File: src/rtl/btn_sw_in.sv
// rtl/btn_sw_in.sv - debounced slide-switch / push-button input block with read port
//
// Synchronises and debounces N_SW switches and N_BTN buttons. It keeps a sticky
// per-button EVENT register and a 32-bit PRESS_COUNT, and exposes them through a
// single-cycle read strobe.
//
// Optional feature macro: BTN_SW_IN_IRQ_EN
//   defined   -> irq is a registered OR of the EVENT bits
//   undefined -> irq is tied low and no interrupt logic is built
//
// Parameters:
//   DEBOUNCE_CYCLES  clk cycles between debounce sample ticks (2..2^24)
//   N_SW             number of slide switches (1..32)
//   N_BTN            number of push buttons (1..16)
//
// Ports:
//   clk      system clock, all state on rising edge
//   rst      asynchronous active-high reset
//   sw       raw asynchronous switch levels
//   btn      raw asynchronous button levels, 1 = pressed
//   rd_en    read strobe, one cycle per read
//   rd_addr  register select: 0 sw, 1 btn, 2 EVENT (clear on read), 3 PRESS_COUNT
//   rd_data  registered read data, valid the cycle after rd_en
//   irq      level interrupt
module btn_sw_in #(
    parameter int DEBOUNCE_CYCLES = 100000,
    parameter int N_SW            = 16,
    parameter int N_BTN           = 5
) (
    input  logic             clk,
    input  logic             rst,
    input  logic [N_SW-1:0]  sw,
    input  logic [N_BTN-1:0] btn,
    input  logic             rd_en,
    input  logic [1:0]       rd_addr,
    output logic [31:0]      rd_data,
    output logic             irq
);

    localparam int NB = N_SW + N_BTN;
    localparam int CW = (DEBOUNCE_CYCLES > 2) ? $clog2(DEBOUNCE_CYCLES) : 1;
    localparam logic [CW-1:0] CNT_MAX = CW'(DEBOUNCE_CYCLES - 1);

    // Switches occupy the low bits and buttons the high bits of every per-bit vector.
    logic [NB-1:0]    raw;
    logic [NB-1:0]    sync1;
    logic [NB-1:0]    sync2;
    logic [NB-1:0]    hist0;
    logic [NB-1:0]    hist1;
    logic [NB-1:0]    hist2;
    logic [NB-1:0]    db;
    logic [NB-1:0]    db_next;
    logic [CW-1:0]    cnt;
    logic             tick;
    logic [N_BTN-1:0] db_btn;
    logic [N_SW-1:0]  db_sw;
    logic [N_BTN-1:0] rise_btn;
    logic [N_BTN-1:0] evt;
    logic             evt_clr;
    logic [31:0]      press_count;
    logic [31:0]      press_inc;

    assign raw    = {btn, sw};
    assign db_sw  = db[N_SW-1:0];
    assign db_btn = db[NB-1:N_SW];
    assign tick   = (cnt == CNT_MAX);

    // A bit goes high only when all three samples are 1 and goes low only when all
    // three samples are 0. Any mixed history leaves the bit unchanged.
    assign db_next  = (db | (hist0 & hist1 & hist2)) & (hist0 | hist1 | hist2);
    assign rise_btn = db_next[NB-1:N_SW] & ~db_btn;

    // Only the bits returned by this read are cleared. Because EVENT is read in
    // full, that is every bit that is currently set.
    assign evt_clr  = rd_en && (rd_addr == 2'd2);

    always_comb begin
        press_inc = 32'd0;
        for (int i = 0; i < N_BTN; i++) begin
            press_inc = press_inc + {31'd0, rise_btn[i]};
        end
    end

    always_ff @(posedge clk or posedge rst) begin
        if (rst) begin
            sync1 <= '0;
            sync2 <= '0;
            cnt   <= '0;
            hist0 <= '0;
            hist1 <= '0;
            hist2 <= '0;
            db    <= '0;
        end else begin
            sync1 <= raw;
            sync2 <= sync1;
            cnt   <= tick ? '0 : cnt + 1'b1;
            if (tick) begin
                hist0 <= sync2;
                hist1 <= hist0;
                hist2 <= hist1;
            end
            db <= db_next;
        end
    end

    always_ff @(posedge clk or posedge rst) begin
        if (rst) begin
            evt         <= '0;
            press_count <= 32'd0;
            rd_data     <= 32'd0;
        end else begin
            // A new rise in the read cycle is ORed in after the clear, so set wins.
            evt         <= (evt_clr ? '0 : evt) | rise_btn;
            press_count <= press_count + press_inc;
            if (rd_en) begin
                case (rd_addr)
                    2'd0:    rd_data <= 32'(db_sw);
                    2'd1:    rd_data <= 32'(db_btn);
                    2'd2:    rd_data <= 32'(evt);
                    default: rd_data <= press_count;
                endcase
            end
        end
    end

`ifdef BTN_SW_IN_IRQ_EN
    always_ff @(posedge clk or posedge rst) begin
        if (rst) begin
            irq <= 1'b0;
        end else begin
            irq <= |evt;
        end
    end
`else
    assign irq = 1'b0;
`endif

endmodule
File: config.mk
export PLATFORM = asap7
export DESIGN_NAME = btn_sw_in
export DESIGN_NICKNAME = d
export VERILOG_FILES = /design/src/rtl/btn_sw_in.sv
export SDC_FILE = /design/constraint.sdc
export NUM_CORES = 1
export LEC_CHECK = 0
export BUFFER_PORTS_ARGS = -buffer_cell BUFx2_ASAP7_75t_R
export CAP_MARGIN = 15
export CORE_UTILIZATION = 60
export CORNER = TC
export DETAILED_ROUTE_END_ITERATION = 12
export GPL_ROUTABILITY_DRIVEN = 0
export PLACE_DENSITY = 0.82
export SLEW_MARGIN = 5
export SYNTH_ARGS = -nofsm -noshare
export SYNTH_HDL_FRONTEND = slang
export SYNTH_SLANG_ARGS = --single-unit
File: constraint.sdc
# times in ps, capacitances in fF
create_clock -name clk -period 925 [get_ports clk]
set_clock_uncertainty 5 [all_clocks]
set_input_delay 185 -clock clk [delete_from_list [all_inputs] [get_ports clk]]
set_output_delay 185 -clock clk [all_outputs]
set_load 1 [all_outputs]
==> results.toml, run 1 <==
[layout]
diodes = 0
finalNonFillerCells = 1120
syn2layout_area_growth_pct = 15.1
nFillCells = 1029
drive_above_1_share_pct = 26.2
final_util_pct = 70.3
final_nets = 1028

[drt]
drc = 0
routed_via_density = 6.66
routed_wl_um = 1900
wl_per_cell_um = 1.70
dr.pass1.iters = 4
drt-m2-wl_um = 670
dr_wl_m4_um = 170
drt_iter0_markers = 275
antenna_left = 0
m3_length_um = 1010
vias = 7463

[die]
die_y_um = 16.8
num_rows = 54
die_x_um = 16.8
initial_utilization_pct = 61.1
die_area_um2 = 282
core_area_um2 = 215
io_pins = 59

[global_routing]
grt_pass1_vias = 7239
grt_first_pass_wirelength_um = 3250
grt_start_max_net_pins = 212
gr-usage-all-layers_pct = 8.38
grt-ovfl-total = 0

[critical_path]
crit_buf_inv = 3
startpoint_type = "flip-flop"
critical_path_class = "flip-flop to flip-flop"
cp.arrival_ps = 714
cp-end-kind = "flip-flop"
crit_cells = 13
cp_max_fo = 5
crit_required_ps = 997
r2r_cells = 13
path_cells = "OR4x1 > INVx1 > FAx1 > INVx1 > FAx1 > OR5x1 > INVx1 > FAx1 > MAJx2 > OR4x1 > OR2x2 > OR5x1 > XOR2x2"
slowest_delay_ps = 81
path_delay_family = "simple AND/OR/NAND/NOR gates"
slowest_stage = "FAx1"

[run]
max_cap_viol_count = 0

[logic_synthesis]
ys_types = 28
netlist.area_leader.share_pct = 61.2
synthCells = 734
synth_ff_type = "DFFASRHQNx1"
yosys.area.top_type = "DFFASRHQNx1"
async_reset_ff_share_pct = 100
synthTopCellsByCount = "DFFASRHQNx1, AOI21x1, AND2x2, INVx1, OR3x1"
syn_area_per_cell_um2 = 0.179
yosysWarnings = 1
synth_most_common_cell = "DFFASRHQNx1"
synthTopCellsByArea = "DFFASRHQNx1, AOI21x1, AND2x2, XOR2x2, INVx1"
ys_seq_area_share_pct = 61.2
syn-cell-area_um2 = 131
ys_seq_elements = 212

[clock_tree]
cts_buffer_depth = 3
h-tree-depth = 1
cts_buffers = 24
clk_latency_ps = 95
clockRootBuffer = "BUFx4"
postCtsSetupBuffers = 0
clk_pin_slew_worst_paths_ps = 15
cts_num_sinks = 212
postCtsResizedCells = 0
cts_tree = "built"
holdBufCountCts = 0

[power_and_ir_drop]
leakage_nw = 96.8
p_per_area_mw_per_mm2 = 2540
ir_worst_vdd_v = 0.000955

[outcome]
status = "complete, but fails checks"
failed_checks = "max-slew violations"

[timing]
fmaxAchievable_mhz = 1560
relSlewSlack_pct = -44.1
finalHoldViolCount = 0
rsz0062_at_grt = "no"
finalSetupTns_ps = 0
finalSetupViolCount = 0
tightestPinTransition_ps = 461
period_minus_slack_ps = 641
fin_crit_sh_pct = 69.3
slew_viol_final = 158

[worst_hold_path]
hold_depth = 1
hp-class = "flip-flop to flip-flop"

[place]
numPortBuffers = 57
hpwl_um = 1280
dpl.cell_count = 1081
-- cells in the final DEF, fill, tap and decap left out, drive strengths merged, types with 5 or more instances in the layout --
cell	netlist	layout
TIEHI	1	212
XOR2	30	30
INV	77	78
OA21	27	27
OAI21	17	17
AOI21	96	96
OA222	5	5
OR2	8	8
OR5	7	7
BUF	32	98
AND2	77	77
OA211	11	11
OAI22	16	16
OR3	37	37
AO21	27	27
XNOR2	6	6
DFFASRHQN	212	212
OR4	24	24
NAND2	9	9
-- registers in the layout, summed over array words and instances, names as in the netlist --
register / flops
hist1: 21
hist2: 21
evt: 5
db: 21
rd_data: 32
cnt: 17
hist0: 21
press_count: 32
sync2: 21
sync1: 21
-- power by group --
part / internal, mW / total [mW] / switching (mW)
Sequential: 0.169 / 0.172 / 0.00205
Combinational: 0.00627 / 0.0245 / 0.0181
Clock: 0.100 / 0.188 / 0.0878
Total: 0.276 / 0.384 / 0.108
-- metrics by stage --
step	setup slack [ps]	instance area (µm²)	hold WS, ps	power [mW]
detailed placement	292	146	42.2	0.200
CTS	288	151	37.7	0.386
global route	273	151	39.8	0.396
floorplan	153	140	41.6	0.195
global placement	299	146	41.6	0.200
finish	284	151	38.1	0.384
-- cell families (layout without fill, tap and decap cells) --
logic type / count (synthesis) / in the layout / synth area share, %
AOI/OAI and AO/OA: 201 / 201 / 17.6
xor gates and xnor gates: 36 / 36 / 4.40
adders and majority gates: 4 / 4 / 0.566
buffers and inverters: 109 / 176 / 4.35
DFF: 212 / 212 / 61.2
other: 2 / 213 / 0.0666
and+or+nand+nor: 170 / 170 / 11.8
-- layout make-up --
class,instances,area (µm²),share of cell area [%]
multi-input cells,411,45.1,29.8
tie cells,213,9.32,6.17
well taps,108,3.15,2.08
clock buffers,38,5.10,3.38
clock inverters,1,0.102,0.0676
repair buffers,60,4.53,3.00
inverters,77,3.41,2.26
flip-flops and latches,212,80.4,53.2
-- routing by layer --
layer | vias up | share of wire (%) | track usage [%]
M7 | - | 0 | 0
M6 | 0 | 0 | 0
M5 | 0 | 2.7 | 1.93
M4 | 60 | 8.9 | 2.14
M3 | 373 | 53 | 18.2
M2 | 4259 | 35 | 18.8
M1 | 2771 | - | -
-- path summary, 6_finish.rpt --
kind,start,to,slack [ps]
min in group asynchronous,rst,rd_data[30],82
setup / recovery,hist0[16],press_count[26],284
setup reg to reg,hist0[16],press_count[26],284
max in group asynchronous,rst,cnt[14],644
hold / removal,sync1[2],sync2[2],38
hold reg to reg,sync1[2],sync2[2],38
(Power assumes the default switching activity.)
==> inputs of run 2 (changes only) <==
--- a/config.mk
+++ b/config.mk
@@ -7,11 +7,11 @@
 export LEC_CHECK = 0
 export BUFFER_PORTS_ARGS = -buffer_cell BUFx2_ASAP7_75t_R
 export CAP_MARGIN = 15
-export CORE_UTILIZATION = 60
+export CORE_UTILIZATION = 55
 export CORNER = TC
 export DETAILED_ROUTE_END_ITERATION = 12
 export GPL_ROUTABILITY_DRIVEN = 0
-export PLACE_DENSITY = 0.82
+export PLACE_DENSITY = 0.79
 export SLEW_MARGIN = 5
 export SYNTH_ARGS = -nofsm -noshare
 export SYNTH_HDL_FRONTEND = slang
==> constraint.sdc (replaced) <==
# times in ps, capacitances in fF
create_clock -name clk -period 540 [get_ports clk]
set_clock_uncertainty 5 [all_clocks]
set_input_delay 108 -clock clk [delete_from_list [all_inputs] [get_ports clk]]
set_output_delay 108 -clock clk [all_outputs]
set_load 1 [all_outputs]
==> results.toml, run 2 (synthesis gave the netlist of run 1 again) <==
[drt]
dr.pass1.iters = 4
vias = 7671
routed_wl_um = 1950
drt_iter0_markers = 163
drc = 0
wl_per_cell_um = 1.68
antenna_left = 0
routed_via_density = 6.62

[timing]
slew_viol_final = 0
finalHoldViolCount = 0
period_minus_slack_ps = 544
holdWs_ps = 6.60
tightestPinTransition_ps = 237
rsz0062_at_grt = "yes"
fmaxAchievable_mhz = 1840
finalSetupTns_ps = -7.88
fin_crit_sh_pct = 101
finalSetupViolCount = 2
relSlewSlack_pct = 26.1
finalWorstSetupSlack_ps = -4.46

[clock_tree]
cts_buffers = 25
clk_pin_slew_worst_paths_ps = 16
cts_num_sinks = 212
cts_tree = "built"
h-tree-depth = 1
cts_buffer_depth = 3
clk_latency_ps = 97
clockRootBuffer = "BUFx4"

[critical_path]
critical_path.endpoint = "press_count[26]"
r2r_start = "db[17]"
crit_start = "db[17]"
r2r_cells = 14
startpoint_type = "flip-flop"
regToRegSetupSlack_ps = -4
cp_max_fo = 3
cp.arrival_ps = 617
critical_path_class = "flip-flop to flip-flop"
r2r-end = "press_count[26]"
crit_required_ps = 613
cp-end-kind = "flip-flop"

[layout]
diodes = 0
final_nets = 1062
syn2layout_area_growth_pct = 17.7
drive_above_1_share_pct = 28.8
nFillCells = 1176
finalNonFillerCells = 1159
reg.largest.list = "press_count x32, rd_data x32"
mostFrequentLayoutCells = "DFFASRHQNx1, TIEHIx1, AOI21x1"
final_util_pct = 66.4

[die]
die_area_um2 = 304
core_area_um2 = 233
die_x_um = 17.4
io_pins = 59
initial_utilization_pct = 56.4
num_rows = 56
die_y_um = 17.4

[global_routing]
gr-usage-all-layers_pct = 7.87
grt-ovfl-total = 0
grt_pass1_vias = 7106
grt_start_max_net_pins = 85
grt_first_pass_wirelength_um = 3290

[power_and_ir_drop]
p_per_area_mw_per_mm2 = 4340
ir_worst_vdd_v = 0.00187
leakage_nw = 104

[place]
place_worst_setup_slack_ps = -40.4
dpl.cell_count = 1108
numPortBuffers = 57
hpwl_um = 1330

[worst_hold_path]
hp-class = "primary input to flip-flop"

[run]
max_cap_viol_count = 0

[outcome]
failed_checks = "negative setup slack"
status = "complete, but fails checks"
-- run 2: changes by cell type in the layout (fill, tap and decap cells not counted) --
cell	previous run	this run
BUFx6f	0	3
BUFx8	22	24
INVx3	0	2
INVx4	1	0
BUFx10	1	0
BUFx2	70	73
INVx1	76	74
INVx2	0	2
BUFx3	2	29
-- run 2: through the flow --
stage | power (mW) | cell area, µm²
3_5_place_dp | 0.343 | 148
5_1_grt | 0.694 | 154
3_3_place_gp | 0.342 | 148
6_report | 0.671 | 154
2_1_floorplan | 0.333 | 141
4_1_cts | 0.675 | 154
-- run 2: worst min-delay path by stage --
stage / startpoint / end / slack [ps] / cells past startpoint
detailed placement: sync1[18] / sync2[18] / 42 / 1
global route: btn[1] / sync1[17] / 0.2 / 1
floorplan: sync1[0] / sync2[0] / 42 / 1
finish: btn[2] / sync1[18] / 7 / 1
CTS: sw[1] / sync1[1] / 4 / 1
global placement: sync1[11] / sync2[11] / 42 / 1
-- run 2: metal layers --
layer  vias to the layer above  GRT usage (%)  share of wire, %  wire [µm]
M4                          52           2.12               9.2        180
M5                           0           1.62               2.7         53
M7                           -              0                 0          0
M3                         381           16.2                50        980
M6                           0              0                 0          0
M2                        4398           18.9                38        731
M1                        2840              -                 -          -
-- run 2: power by group --
group | internal, mW | leakage [nW] | switching [mW]
combinational | 0.0115 | 64.5 | 0.0314
sequential | 0.290 | 32.1 | 0.00345
clock | 0.182 | 7.06 | 0.152
-- run 2: layout make-up --
type | count | area, µm² | share of cell area (%)
Inverter | 77 | 3.46 | 2.24
Tap cell | 112 | 3.27 | 2.11
Clock inverter | 2 | 0.146 | 0.0944
Multi-Input combinational cell | 411 | 45.1 | 29.2
Sequential cell | 212 | 80.4 | 52.0
Clock buffer | 39 | 5.38 | 3.48
Tie cell | 213 | 9.32 | 6.03
Timing Repair Buffer | 93 | 7.42 | 4.81
-- run 2: critical path, stage by stage, from the launching register on --
cell         delay (ps)
DFFASRHQNx1          61
INVx1                11
OR4x1                39
INVx1                18
FAx1                 47
INVx1                19
FAx1                 55
OR5x1                52
INVx2                14
FAx1                 26
MAJx2                36
OR4x1                37
OR2x2                28
OR5x1                40
XOR2x2               34
-- run 2: timing repair --
item | 4_1_cts | 5_1_grt
resized for setup | 1 | 1
endpoints found under the hold margin | 0 | 4
hold buffers | 0 | 4
pin swaps | 8 | 5
setup endpoints to repair | 3 | 3
setup buffers | 6 | 1
==> inputs of run 3 (changes only) <==
--- a/config.mk
+++ b/config.mk
@@ -7,12 +7,15 @@
 export LEC_CHECK = 0
 export BUFFER_PORTS_ARGS = -buffer_cell BUFx2_ASAP7_75t_R
 export CAP_MARGIN = 15
-export CORE_UTILIZATION = 55
+export CELL_PAD_IN_SITES_DETAIL_PLACEMENT = 1
+export CELL_PAD_IN_SITES_GLOBAL_PLACEMENT = 1
+export CORE_UTILIZATION = 46
 export CORNER = TC
 export DETAILED_ROUTE_END_ITERATION = 12
 export GPL_ROUTABILITY_DRIVEN = 0
-export PLACE_DENSITY = 0.79
+export PLACE_DENSITY = 0.78
 export SLEW_MARGIN = 5
 export SYNTH_ARGS = -nofsm -noshare
 export SYNTH_HDL_FRONTEND = slang
 export SYNTH_SLANG_ARGS = --single-unit
+export TNS_END_PERCENT = 20
==> results.toml, run 3 (synthesis gave the netlist of run 1 again) <==
[clock_tree]
cts_buffer_depth = 3
clk_pin_slew_worst_paths_ps = 15
holdBufCountCts = 0
cts_tree = "built"
cts_buffers = 25
clk_latency_ps = 95
h-tree-depth = 1
clockRootBuffer = "BUFx4"
cts_num_sinks = 212

[worst_hold_path]
hold_depth = 1
holdPathEnd = "sync1[0]"
min_from = "sw[0]"
hp-class = "primary input to flip-flop"

[drt]
drc = 0
drt-m2-wl_um = 869
dr_wl_m4_um = 111
wl_per_cell_um = 1.83
dr.pass1.iters = 3
drt_iter0_markers = 195
m3_length_um = 1110
antenna_left = 0
routed_via_density = 6.50
routed_wl_um = 2140
vias = 7603

[power_and_ir_drop]
switchingPower_mw = 0.194
power.share.combinational_pct = 5.7
intPower_mw = 0.550
ir_worst_vdd_v = 0.00249
p_total_mw = 0.744
power_frac_clock_pct = 54.8
p_per_area_mw_per_mm2 = 4760
p_sw_share_pct = 26.1
leakage_nw = 106
seq_power_share_pct = 39.5

[die]
die_area_um2 = 357
die_y_um = 18.9
core_area_um2 = 282
die_x_um = 18.9
num_rows = 62
io_pins = 59
initial_utilization_pct = 46.5

[critical_path]
startpoint_type = "flip-flop"
regToRegSetupSlack_ps = -13
r2r-end = "press_count[26]"
r2r_cells = 14
cp-end-kind = "flip-flop"
cp.arrival_ps = 625
crit_required_ps = 611
r2r_start = "db[17]"
cp_max_fo = 4
critical_path_class = "flip-flop to flip-flop"
crit_start = "db[17]"

[timing]
holdWs_ps = 8.31
fin_crit_sh_pct = 102
period_minus_slack_ps = 553
fmaxAchievable_mhz = 1810
tightestPinTransition_ps = 200
finalWorstSetupSlack_ps = -13.2
slew_viol_final = 0
relSlewSlack_pct = 37.5
finalSetupTns_ps = -25.5
finalSetupViolCount = 2
rsz0062_at_grt = "yes"
finalHoldViolCount = 0

[place]
numPortBuffers = 57
place_area_um2 = 149
hpwl_um = 1460
place_worst_setup_slack_ps = -53.3
dpl.cell_count = 1122

[global_routing]
grt_pass1_vias = 7565
grt_first_pass_wirelength_um = 3650
grt-ovfl-total = 0
grt_start_max_net_pins = 86
gr-usage-all-layers_pct = 7.48

[layout]
diodes = 0
mostFrequentLayoutCells = "DFFASRHQNx1, TIEHIx1, AOI21x1"
drive_above_1_share_pct = 28.9
reg.largest.list = "press_count x32, rd_data x32"
postLayoutCellArea_um2 = 156
syn2layout_area_growth_pct = 18.9
final_nets = 1057
final_util_pct = 55.4
finalNonFillerCells = 1170

[outcome]
failed_checks = "negative setup slack"
status = "complete, but fails checks"

[run]
max_cap_viol_count = 0
-- run 3: changes by cell type in the layout (fill, tap and decap cells not counted), moves of 2 or more --
cell / before / now
BUFx2: 73 / 62
BUFx8: 24 / 32
BUFx10: 0 / 4
BUFx3: 29 / 27
-- run 3: worst max-delay path by stage --
stage | end | slack [ps] | cells past startpoint
floorplan | press_count[26] | -63 | 13
global placement | press_count[26] | -38 | 14
detailed placement | press_count[26] | -53 | 14
CTS | press_count[26] | -21 | 14
global route | press_count[26] | -36 | 14
finish | press_count[26] | -13 | 14
-- run 3: power groups by stage --
stage,clock (mW),sequential [mW],combinational [mW]
after floorplan,0,0.300,0.0329
after global placement,0,0.300,0.0422
after detailed placement,0,0.301,0.0426
after CTS,0.414,0.294,0.0426
after global routing,0.429,0.294,0.0462
final,0.408,0.294,0.0427
-- run 3: layer usage --
| layer | GRT usage, % | share of wire, % | vias to the layer above |
|---|---|---|---|
| M7 | 0 | 0 | - |
| M6 | 0 | 0 | 0 |
| M3 | 15.8 | 52 | 230 |
| M5 | 1.60 | 2.4 | 0 |
| M2 | 17.6 | 41 | 4491 |
| M1 | - | - | 2834 |
| M4 | 1.64 | 5.2 | 48 |
-- run 3: final cells by class --
type,count,area (µm²)
Clock buffer,44,7.09
Clock inverter,1,0.0729
Fill cell,1789,126
Inverter,77,3.47
Multi-Input combinational cell,411,45.1
Sequential cell,212,80.4
Tap cell,124,3.62
Tie cell,213,9.32
Timing Repair Buffer,88,7.10
-- run 3: repair_timing --
| action | 4_1_cts | 5_1_grt |
|---|---|---|
| setup endpoints to repair | 5 | 18 |
| gates resized for setup | 2 | 3 |
| pin swaps | 11 | 3 |
| setup buffers | 3 | 0 |
-- run 3: worst max-delay path, cell delays in order (launching register included) --
cell,delay (ps)
DFFASRHQNx1,60
INVx1,11
OR4x1,41
INVx1,16
FAx1,46
INVx1,17
FAx1,66
OR5x1,51
INVx1,16
FAx1,27
MAJx2,37
OR4x1,37
OR2x2,29
OR5x1,40
XOR2x2,35
